## config.mk

```make
export PLATFORM = asap7
export DESIGN_NAME = fft_frame_packer
export DESIGN_NICKNAME = d
export VERILOG_FILES = /design/src/rtl/fft_frame_packer.sv
export SDC_FILE = /design/constraint.sdc
export NUM_CORES = 1
export LEC_CHECK = 0
export ABC_AREA = 1
export ABC_CLOCK_PERIOD_IN_PS = 705
export BUFFER_PORTS_ARGS = -buffer_cell BUFx2_ASAP7_75t_R
export CAP_MARGIN = 20
export CORE_MARGIN = 1
export CORE_UTILIZATION = 57
export CORNER = WC
export DETAILED_ROUTE_END_ITERATION = 8
export MAX_ROUTING_LAYER = M5
export PLACE_DENSITY = 0.95
export SYNTH_ARGS = -nofsm -noshare
export SYNTH_HDL_FRONTEND = slang
export SYNTH_SLANG_ARGS = --single-unit
export TNS_END_PERCENT = 20
```

## constraint.sdc

```tcl
# times in ps, capacitances in fF
create_clock -name rd_clk -period 705 [get_ports rd_clk]
set_clock_uncertainty 10 [all_clocks]
set_input_delay 35.25 -clock rd_clk [delete_from_list [all_inputs] [get_ports rd_clk]]
set_output_delay 35.25 -clock rd_clk [all_outputs]
set_load 1 [all_outputs]
```

## src/rtl/fft_frame_packer.sv

```systemverilog
// fft_frame_packer: pops FIFO samples into 2^FRAME_LW-point frames on a registered stream with sop/eop/index.
// Optional FFT_FRAME_GAP_EN inserts GAP_CYC idle cycles between continuous frames.
module fft_frame_packer #(
  parameter int DATA_W   = 32,
  parameter int FRAME_LW = 10,
  parameter int IDX_W    = 8,
  parameter int GAP_CYC  = 4
) (
  input  logic              rd_clk,
  input  logic              rd_rst,
  input  logic              start,
  input  logic              cont,
  input  logic              stop,
  input  logic [DATA_W-1:0] fifo_data,
  input  logic              fifo_vld,
  output logic              fifo_en,
  output logic [DATA_W-1:0] m_data,
  output logic              m_valid,
  input  logic              m_ready,
  output logic              m_sop,
  output logic              m_eop,
  output logic [IDX_W-1:0]  m_idx,
  output logic              busy
);
  localparam logic [1:0] IDLE = 2'd0;
  localparam logic [1:0] RUN  = 2'd1;
  if (FRAME_LW < 3 || FRAME_LW > 16 || GAP_CYC < 1 || GAP_CYC > 255) begin : g_bad_param
    $error("fft_frame_packer: parameter out of range");
  end
  logic [1:0] state, nxt;
  logic [FRAME_LW-1:0] pcnt;
  logic cont_q, stop_q, pop, last, more;
  assign fifo_en = (state == RUN) & (~m_valid | m_ready);
  assign pop = fifo_en & fifo_vld;
  assign last = &pcnt;
  assign more = cont_q & ~stop_q;
  assign busy = (state != IDLE) | m_valid;
`ifdef FFT_FRAME_GAP_EN
  localparam logic [1:0] GAP = 2'd2;
  logic [7:0] gcnt;
  always_ff @(posedge rd_clk or posedge rd_rst)
    if (rd_rst) gcnt <= '0;
    else gcnt <= (state == GAP) ? gcnt + 8'd1 : 8'd0;
  always_comb begin
    nxt = state;
    if (state == IDLE && start) nxt = RUN;
    else if (state == RUN && pop && last) nxt = more ? GAP : IDLE;
    else if (state == GAP && gcnt == 8'(GAP_CYC - 1)) nxt = stop_q ? IDLE : RUN;
  end
`else
  always_comb begin
    nxt = state;
    if (state == IDLE && start) nxt = RUN;
    else if (state == RUN && pop && last) nxt = more ? RUN : IDLE;
  end
`endif
  always_ff @(posedge rd_clk or posedge rd_rst)
    if (rd_rst) begin
      state   <= IDLE;
      pcnt    <= '0;
      cont_q  <= 1'b0;
      stop_q  <= 1'b0;
      m_data  <= '0;
      m_valid <= 1'b0;
      m_sop   <= 1'b0;
      m_eop   <= 1'b0;
      m_idx   <= '0;
    end else begin
      state  <= nxt;
      pcnt   <= (state == IDLE) ? '0 : pcnt + FRAME_LW'(pop);
      stop_q <= (nxt == IDLE) ? 1'b0 : stop_q | (stop & (state != IDLE));
      if (state == IDLE && start) cont_q <= cont;
      // a pop in the same cycle as an accept replaces the beat without a bubble
      if (pop) begin
        m_data  <= fifo_data;
        m_valid <= 1'b1;
        m_sop   <= (pcnt == '0);
        m_eop   <= last;
      end else if (m_ready) m_valid <= 1'b0;
      if (m_valid & m_ready & m_eop) m_idx <= m_idx + IDX_W'(1);
    end
endmodule
```

==> results by group, run 1 <==
Outcome
  • Outcome: completed

Cells and area
  • Multi-input logic area: about 14 sq um
  • Fill count: 268
  • Most frequent cells in the layout: 168 x BUFx2, 56 x DFFASRHQNx1, 56 x TIEHIx1, 47 x INVx1, 45 x NOR2x1
  • ANT cells: 0
  • Share of cells above drive strength 1: 0.398
  • FF+latch area: around 21 sq um
  • Area Overhead vs Synth: 41.9%
  • Commonest non-fill, non-tap cell in the layout: BUFx2
  • Number of nets in the layout: between 500 and 600

Floorplan
  • Initial Util: 0.580
  • Die height: ~10 microns
  • Chip width: 10.2 microns
  • I/O pin count: 84
  • Core area: 66.0 sq um
  • # rows: 30
  • Die ar.: 104 sq um

STA
  • FMAX: 1870 MHz
  • Hold Fails Final Rpt: 0
  • Setup total negative slack: 0 ps
  • Max Slew Vio Count: 0
  • Period utilization: 0.758
  • Slew HR: 0.333
  • Post-route setup slack: ~170 ps
  • RSZ-0062 raised after global routing: false
  • Setup violations, final: 0
  • Min Hold Slack: 1.88 ps
  • Worst Tran Pin Value: ~210 ps
  • Fin crit period: roughly 530 ps

Setup path
  • R2R cell count: 6
  • Delay-heaviest family, CP: buffers and inverters
  • FF-to-FF setup slack: 171 ps
  • Worst Setup End Kind: register
  • CP bufs+invs: 3
  • WP data required: between 700 and 800 ps
  • Worst Path Max Fanout: 46
  • Crit. path cell count: 6
  • Setup crit start: state[0]
  • Worst reg2reg endpoint: m_data[2]
  • R2r startpoint: state[0]
  • Max incr delay on CP: roughly 130 ps
  • WS Path Type: register to register
  • Termination of the worst setup path: m_data[2]
  • Crit start category: register
  • WP data arrival: between 500 and 600 ps
  • CP cell instances: INVx2, OAI21x1, NOR2x1, BUFx3, AO21x1, BUFx2
  • Critical path's slowest cell: DFFASRHQNx1

Clocking
  • Clock slew at reported path FFs: roughly 80 ps
  • # Post-CTS Setup Buffers: 0
  • Root Driver: BUFx2
  • CTS tree: built
  • Htree depth: 2
  • Clk buf depth: 2
  • Clk Latency, worst-skew pair: roughly 89 ps
  • Clock Sinks: between 50 and 60
  • Num CTS Buffers: 5

Routing
  • DRT iter0 DRCs: 95
  • Total Wirelength: between 800 and 900 microns
  • Via/cell ratio: roughly 5.7
  • WL/cell: ~1.6 microns
  • Routed Antenna Nets: 0
  • Via count: a little over 3000
  • Drt first pass iters: 4
  • Remaining DRCs: 0

Power
  • Worst vdd ir: approximately 1.3 mV
  • Clock power share: 0.184
  • Sw Ratio: 0.353
  • Psw: about 0.065 mW
  • Sequential share of power: 0.478
  • Logic pwr share: 0.338
  • Static Leak: between 500 and 600 nW
  • Power Density: 3400 mW/mm^2
  • P_int: ~0.12 mW

GRT
  • Vias in the first global route: between 3000 and 4000
  • Gr usage total: 0.141
  • Total grt overflow: 0
  • Global-route wire length before repair: between 1000 and 1500 microns
  • Largest net degree at the start of global routing: 47

Yosys
  • XOR/XNOR Fraction of Synth Area: 0.0293
  • Simple-Gate Fraction of Synth Area: 0.192
  • Register area share after synthesis: 0.554
  • Compound-Gate Fraction of Synth Area: 0.139
  • Syn Area/Cell: between 0.1 and 0.15 sq um
  • Largest family of logic cells by synthesized area: simple AND/OR/NAND/NOR gates
  • Yosys reg bits: 56
  • Adder-cell area share of the yosys netlist: 0
  • Yosys top cell area share: 0.554
  • Library cells used by synthesis: 23
  • Cells after synthesis: ~260
  • Cell taking the most area after synthesis: DFFASRHQNx1
  • Top cells by area, synth: DFFASRHQNx1 55%, NOR2x1 10%, AO21x1 8.5%
  • Mapped cell area: approximately 38 sq um
  • Ys Warns: 1

Place
  • Pre-CTS WS: ~210 ps
  • PortBufs: 83
  • Gpl congestion: roughly 0.57
  • Hpwl dp: 549 microns

Job
  • Total of max-cap violations: 0

Worst hold path
  • Startpoint of the worst hold path: fifo_data[16]
  • Min-delay worst type: input port to register
layout make-up:
type / count / area share
sequential: 56 / 0.391
multi-input combinational: 138 / 0.254
timing repair buffer: 164 / 0.220
tie: 56 / 0.0451
inverter: 53 / 0.0448
tap: 60 / 0.0322
clock buffer: 6 / 0.00993
clock inverter: 2 / 0.00322
worst min-delay path, cell delays in order:
cell	delay, ps
BUFx2	23
BUFx2	26
BUFx2	26
AO21x1	30
how the worst min path moves through the flow:
| stage | end | slack, ps | cells past startpoint |
|---|---|---|---|
| 2_1_floorplan | m_valid | 17 | 1 |
| 3_3_place_gp | m_valid | 54 | 2 |
| 3_5_place_dp | m_valid | 54 | 2 |
| 4_1_cts | m_data[27] | 0.1 | 4 |
| 5_1_grt | m_data[0] | 0.6 | 4 |
| 6_report | m_data[16] | 2 | 4 |
layer usage:
layer,GRT usage,vias up,wire length (microns),part of all wire
M4,0.0294,42,96,0.11
M3,0.238,215,462,0.53
M2,0.229,1619,283,0.32
M1,-,1161,-,-
M6,-,0,0,0
M7,-,-,0,0
M5,0.0281,0,37,0.042
logic make-up after synthesis:
| kind of cell | after synthesis |
|---|---|
| AO/OA/AOI/OAI | 55 |
| XOR/XNOR | 7 |
| buffers and inverters | 61 |
| flip-flops | 56 |
| other | 1 |
| AND/OR/NAND/NOR | 76 |
cell usage after synthesis:
cell,number
DFFASRHQNx1,56
INVx1,48
NOR2x1,45
AO21x1,37
NAND2x1,10
AOI21x1,9
AND3x1,8
OAI21x1,8
XOR2x2,7
NAND3x1,5
AND4x1,3
BUFx4f,3
INVx2,3
AND2x2,2
BUFx2,2
BUFx3,2
INVx3,2
BUFx6f,1
NOR3x1,1
NOR3x2,1
OA21x2,1
OR3x1,1
TIEHIx1,1
state kept, by name, indices dropped and copies added (netlist names):
| name | flops |
|---|---|
| m_idx | 8 |
| state | 1 |
| pcnt | 10 |
| m_eop | 1 |
| stop_q | 1 |
| cont_q | 1 |
| m_sop | 1 |
| m_valid | 1 |
| m_data | 32 |
per-stage QoR:
| stage | util | std cells | instance area [sq um] | power [mW] |
|---|---|---|---|---|
| 3_3_place_gp | 0.726 | 449 | 47.9 | 0.142 |
| 4_1_cts | 0.821 | 534 | 54.3 | 0.182 |
| 6_report | 0.823 | 535 | 54.3 | 0.185 |
| 3_5_place_dp | 0.726 | 449 | 47.9 | 0.143 |
| 5_1_grt | 0.823 | 535 | 54.3 | 0.190 |
| 2_1_floorplan | - | 311 | 40.7 | 0.126 |
power groups by stage:
stage | combinational, mW | sequential, mW | clock, mW
6_report | 0.0624 | 0.0882 | 0.0340
5_1_grt | 0.0655 | 0.0890 | 0.0357
4_1_cts | 0.0607 | 0.0875 | 0.0342
3_5_place_dp | 0.0540 | 0.0893 | 0
3_3_place_gp | 0.0530 | 0.0891 | 0
2_1_floorplan | 0.0384 | 0.0879 | 0
repair_timing:
| action | 4_1_cts | 5_1_grt |
|---|---|---|
| gates resized for setup | 0 | 0 |
| setup endpoints to repair | 0 | 0 |
| endpoints found under the hold margin | 62 | 1 |
| hold buffers | 77 | 1 |
Power figures use the tool's default switching activity.
==> inputs of run 2 (changes only) <==
--- a/config.mk
+++ b/config.mk
@@ -6,15 +6,15 @@
 export NUM_CORES = 1
 export LEC_CHECK = 0
 export ABC_AREA = 1
-export ABC_CLOCK_PERIOD_IN_PS = 705
+export ABC_CLOCK_PERIOD_IN_PS = 530
 export BUFFER_PORTS_ARGS = -buffer_cell BUFx2_ASAP7_75t_R
 export CAP_MARGIN = 20
 export CORE_MARGIN = 1
-export CORE_UTILIZATION = 57
+export CORE_UTILIZATION = 53
 export CORNER = WC
 export DETAILED_ROUTE_END_ITERATION = 8
 export MAX_ROUTING_LAYER = M5
-export PLACE_DENSITY = 0.95
+export PLACE_DENSITY = 0.91
 export SYNTH_ARGS = -nofsm -noshare
 export SYNTH_HDL_FRONTEND = slang
 export SYNTH_SLANG_ARGS = --single-unit
==> constraint.sdc (replaced) <==
# times in ps, capacitances in fF
create_clock -name rd_clk -period 530 [get_ports rd_clk]
set_clock_uncertainty 10 [all_clocks]
set_input_delay 26.5 -clock rd_clk [delete_from_list [all_inputs] [get_ports rd_clk]]
set_output_delay 26.5 -clock rd_clk [all_outputs]
set_load 1 [all_outputs]
==> run 2 against run 1 <==
Final cell count rose by 6.4%. Die area rose by 6.1%. Critical endpoint is now m_data[9]. Global-route usage fell by 0.42 points. Clock-buffer cell count did not move. Highest routed layer unchanged. Wire length rose by 6.4%. Critical path depth did not move. Maximum frequency rose by 15%. Flip-flop and latch count did not move. Clock power rose by 28%. Power rose by 39%. Largest cell class unchanged.
==> results by group, run 2 (synthesis gave the netlist of run 1 again) <==
Outcome
  • Outcome: completed

Setup path
  • FF-to-FF setup slack: 65 ps
  • Worst Path Max Fanout: 36
  • CP cell instances: OAI21x1, NOR2x1, BUFx3, NOR2x1, AO21x1, BUFx2
  • Max incr delay on CP: 140 ps
  • WS Path Type: register to register
  • Worst Setup End Kind: register
  • CP most frequent cell: NOR2x1
  • WP data required: 578 ps
  • Crit start category: register
  • Critical path's slowest cell: DFFASRHQNx1
  • WP data arrival: a little over 500 ps

STA
  • Hold Fails Final Rpt: 0
  • Slew HR: 0.280
  • Post-route setup slack: about 65 ps
  • Setup total negative slack: 0 ps
  • Setup violations, final: 0
  • Fin crit period: roughly 470 ps
  • RSZ-0062 raised after global routing: false
  • FMAX: around 2100 MHz
  • Min Hold Slack: 15.0 ps
  • Worst Tran Pin Value: roughly 230 ps
  • Max Slew Vio Count: 0
  • Period utilization: 0.878

Power
  • Worst vdd ir: about 1.7 mV
  • Power Density: 4510 mW/mm^2
  • Static Leak: between 500 and 600 nW

Routing
  • Drt first pass iters: 4
  • Via/cell ratio: between 5 and 6
  • Total Wirelength: between 900 and 1000 microns
  • WL/cell: 1.64 microns
  • DRT iter0 DRCs: between 70 and 80
  • Via count: between 3000 and 4000
  • Routed Antenna Nets: 0
  • Remaining DRCs: 0

Clocking
  • Root Driver: BUFx2
  • Clock Sinks: 56
  • # Post-CTS Setup Buffers: 0
  • Clk buf depth: 2
  • CTS resizes: 0
  • Htree depth: 2
  • CTS tree: built
  • Num CTS Buffers: 5
  • Clock slew at reported path FFs: between 70 and 80 ps
  • Clk Latency, worst-skew pair: approximately 87 ps

Floorplan
  • Die height: 10.5 microns
  • Die ar.: roughly 110 sq um
  • # rows: 31
  • Initial Util: 0.543
  • I/O pin count: 84
  • Chip width: ~10 microns
  • Core area: 70.5 sq um

Cells and area
  • Area Overhead vs Synth: 48.2%
  • Most frequent cells in the layout: 199 x BUFx2, 56 x DFFASRHQNx1, 56 x TIEHIx1, 47 x INVx1, 45 x NOR2x1
  • Fill count: around 260
  • Commonest non-fill, non-tap cell in the layout: BUFx2
  • Share of cells above drive strength 1: 0.436
  • Max reg flops: 32
  • ANT cells: 0
  • Largest Register: m_data
  • Number of nets in the layout: between 500 and 600
  • Largest regs: m_data: 32 flops, pcnt: 10 flops, m_idx: 8 flops

GRT
  • Total grt overflow: 0
  • Global-route wire length before repair: 1490 microns
  • Vias in the first global route: about 3100
  • Gr usage total: 0.137
  • Largest net degree at the start of global routing: 37

Worst hold path
  • Min-delay worst type: input port to register

Place
  • PortBufs: between 80 and 90
  • Gpl congestion: 0.534
  • Hpwl dp: 546 microns
  • Pre-CTS WS: 110 ps

Job
  • Total of max-cap violations: 0
==> run 2: worst paths after layout <==
| check | end | startpoint | cells after the start |
|---|---|---|---|
| setup reg to reg | m_data[9] | m_valid | 6 |
| hold / removal | m_valid | m_ready | 5 |
| min in group asynchronous | m_data[1] | rd_rst | 4 |
| max in group asynchronous | m_data[6] | rd_rst | 5 |
| setup / recovery | m_data[9] | m_valid | 6 |
| hold reg to reg | pcnt[3] | pcnt[3] | 1 |
==> run 2: repair_timing <==
action	in CTS	in global routing
endpoints found under the hold margin	72	37
hold buffers	102	8
setup endpoints to repair	0	0
==> run 2: layer usage <==
layer / part of all wire / vias to the layer above / wire length [microns] / track usage
M7: 0 / - / 0 / -
M6: 0 / 0 / 0 / -
M5: 0.040 / 0 / 37 / 0.0287
M4: 0.12 / 42 / 112 / 0.0294
M3: 0.51 / 290 / 479 / 0.225
M2: 0.33 / 1716 / 304 / 0.226
M1: - / 1226 / - / -
==> run 2: where the power goes <==
| part | internal (mW) | switching [mW] | leakage [nW] |
|---|---|---|---|
| registers | 0.101 | 0.0163 | 130 |
| logic | 0.0515 | 0.0429 | 408 |
| clock network | 0.0147 | 0.0289 | 10.4 |
==> run 2: worst max-delay path: cells and delay by family (launching register included) <==
family / cells / cell delay, ps
AOI/OAI and AO/OA: 2 / 93
buffers and inverters: 2 / 113
DFF: 1 / 140
and+or+nand+nor: 2 / 75
==> run 2: layout make-up <==
type	count	area, sq um	share of cell area
timing repair buffer	197	14.4	0.254
inverter	53	2.43	0.0429
tie	56	2.45	0.0432
clock inverter	1	0.0875	0.00154
clock buffer	6	0.569	0.0100
tap	62	1.81	0.0319
multi-input combinational	138	13.8	0.243
sequential	56	21.2	0.374
==> run 2: per-stage QoR <==
stage                     utilization  instances  cell area, sq um  total power, mW
after global routing            0.805        569              56.8            0.265
after detailed placement        0.682        452              48.1            0.191
final                           0.805        569              56.8            0.256
after floorplan                     -        311              40.7            0.168
after CTS                       0.797        561              56.2            0.252
after global placement          0.682        452              48.1            0.189
==> inputs of run 3 (changes only) <==
--- a/config.mk
+++ b/config.mk
@@ -13,8 +13,8 @@
 export CORE_UTILIZATION = 53
 export CORNER = WC
 export DETAILED_ROUTE_END_ITERATION = 8
-export MAX_ROUTING_LAYER = M5
 export PLACE_DENSITY = 0.91
+export RECOVER_POWER = 100
 export SYNTH_ARGS = -nofsm -noshare
 export SYNTH_HDL_FRONTEND = slang
 export SYNTH_SLANG_ARGS = --single-unit
==> run 3 against run 2 <==
The flow now finishes with violations (slew limit). Final area is 0.46% lower. Via count is 1.3% lower. Critical path depth is 1 higher. Worst setup slack worse by 28 ps. Clock power is 2% higher. Sequential share of layout area is 0.17 points higher. Register-to-register slack worse by 28 ps. Combinational power is 0.6% lower. Critical path type unchanged. Critical endpoint is now m_data[18]. Largest cell class unchanged.
==> results by group, run 3 (synthesis gave the netlist of run 1 again) <==
Setup path
  • Crit start category: register
  • Worst Path Max Fanout: 36
  • WS Path Type: register to register
  • Worst Setup End Kind: register
  • WP data arrival: 574 ps
  • WP data required: 610 ps

Floorplan
  • I/O pin count: 84
  • Die ar.: about 110 sq um
  • # rows: 31
  • Chip width: around 10 microns
  • Core area: a little over 70 sq um
  • Die height: ~10 microns
  • Initial Util: 0.543

Clocking
  • Num CTS Buffers: 5
  • Clock Sinks: between 50 and 60
  • Htree depth: 2
  • Clk Latency, worst-skew pair: approximately 89 ps
  • CTS resizes: 0
  • Clock slew at reported path FFs: roughly 76 ps
  • Root Driver: BUFx2
  • CTS tree: built
  • Clk buf depth: 2

Cells and area
  • Area Overhead vs Synth: 47.6%
  • ANT cells: 0
  • Largest regs: m_data: 32 flops, pcnt: 10 flops, m_idx: 8 flops
  • Post-layout util: 0.801
  • Number of nets in the layout: between 500 and 600
  • Largest Register: m_data
  • Commonest non-fill, non-tap cell in the layout: BUFx2
  • Fin cells: around 570
  • Max reg flops: 32
  • Share of cells above drive strength 1: 0.426
  • Most frequent cells in the layout: 201 x BUFx2, 56 x DFFASRHQNx1, 56 x TIEHIx1, 51 x INVx1, 45 x NOR2x1

STA
  • Worst Tran Pin Value: around 330 ps
  • Setup total negative slack: 0 ps
  • Post-route setup slack: 36.5 ps
  • FMAX: slightly above 2000 MHz
  • Setup violations, final: 0
  • Fin crit period: roughly 490 ps
  • Slew HR: -0.0356
  • Hold Fails Final Rpt: 0
  • RSZ-0062 raised after global routing: false
  • Period utilization: 0.931
  • Max Slew Vio Count: 27

Routing
  • Via count: roughly 3200
  • Routed Antenna Nets: 0
  • Remaining DRCs: 0
  • Via/cell ratio: roughly 5.7
  • WL/cell: 1.59 microns
  • DRT iter0 DRCs: between 50 and 60
  • Total Wirelength: ~900 microns
  • Drt first pass iters: 4

Place
  • Gpl congestion: between 0.5 and 0.6
  • Pre-CTS WS: between 100 and 150 ps
  • Hpwl dp: about 540 microns
  • # placed instances: around 450
  • PortBufs: 83

Power
  • Power Density: 4520 mW/mm^2
  • Static Leak: ~540 nW
  • Worst vdd ir: roughly 1.8 mV

Job
  • Total of max-cap violations: 0

Worst hold path
  • Min-delay worst type: input port to register

GRT
  • Total grt overflow: 0
  • Gr usage total: 0.103
  • Global-route wire length before repair: between 1000 and 1500 microns
  • Largest net degree at the start of global routing: 37
  • Vias in the first global route: 3152

Outcome
  • Outcome: finished, violations left
  • Violated checks: slew limit
-- run 3: cell count changes in the layout (fill, tap and decap cells not counted) --
cell / previous run / this run
BUFx3: 3 / 0
NOR3x1: 1 / 2
BUFx8: 0 / 1
INVx5: 0 / 1
NOR3x2: 1 / 0
INVx2: 4 / 1
INVx1: 47 / 51
BUFx10: 1 / 0
BUFx2: 199 / 201
INVx4: 1 / 0
-- run 3: through the flow --
| step | area (sq um) | power [mW] | hold slack, ps |
|---|---|---|---|
| after global routing | 56.5 | 0.264 | 0.379 |
| after floorplan | 40.7 | 0.168 | 8.60 |
| after global placement | 48.1 | 0.189 | 45.0 |
| final | 56.5 | 0.256 | 2.77 |
| after detailed placement | 48.1 | 0.190 | 45.3 |
| after CTS | 56.3 | 0.252 | -52.2 |
-- run 3: worst max-delay path: stages (launching register included) --
cell and delay (ps):
DFFASRHQNx1 133, INVx2 26, OAI21x1 31, NOR2x1 32
BUFx2 128, NOR2x1 51, AO21x1 44, BUFx2 32
-- run 3: metal layers --
metal	global-route usage	vias up	part of all wire	routed length, microns
M7	0	-	0	0
M6	0	0	0	0
M5	0.0256	0	0.031	28
M4	0.0298	44	0.13	119
M3	0.223	279	0.52	466
M2	0.222	1684	0.32	289
M1	-	1226	-	-
-- run 3: timing repair --
action	in CTS	in global routing
endpoints found under the setup margin	0	0
setup buffers	0	0
endpoints found under the hold margin	63	28
hold buffers	103	6
-- run 3: layout make-up --
type / instances / area (sq um)
fill: 278 / 14.0
inverter: 53 / 2.36
timing repair buffer: 196 / 14.3
clock buffer: 6 / 0.539
tie: 56 / 2.45
sequential: 56 / 21.2
tap: 62 / 1.81
multi-input combinational: 138 / 13.6
clock inverter: 2 / 0.175
-- run 3: path summary, 6_finish.rpt --
path                            startpoint    endpoint  slack [ps]  cells after the start
worst max-delay path              state[0]  m_data[18]          36                      7
worst min-delay path                 start    state[0]           3                      5
worst max register to register    state[0]  m_data[18]          36                      7
worst min register to register     pcnt[3]     pcnt[3]          82                      1
max in group asynchronous           rd_rst  m_data[12]         214                      5
min in group asynchronous           rd_rst    m_idx[7]          54                      4
-- run 3: where the power goes --
part           total [mW]  switching (mW)  internal (mW)
Combinational      0.0942          0.0427         0.0511
Clock              0.0446          0.0301         0.0145
Sequential          0.117          0.0155          0.101
Total               0.256          0.0884          0.167
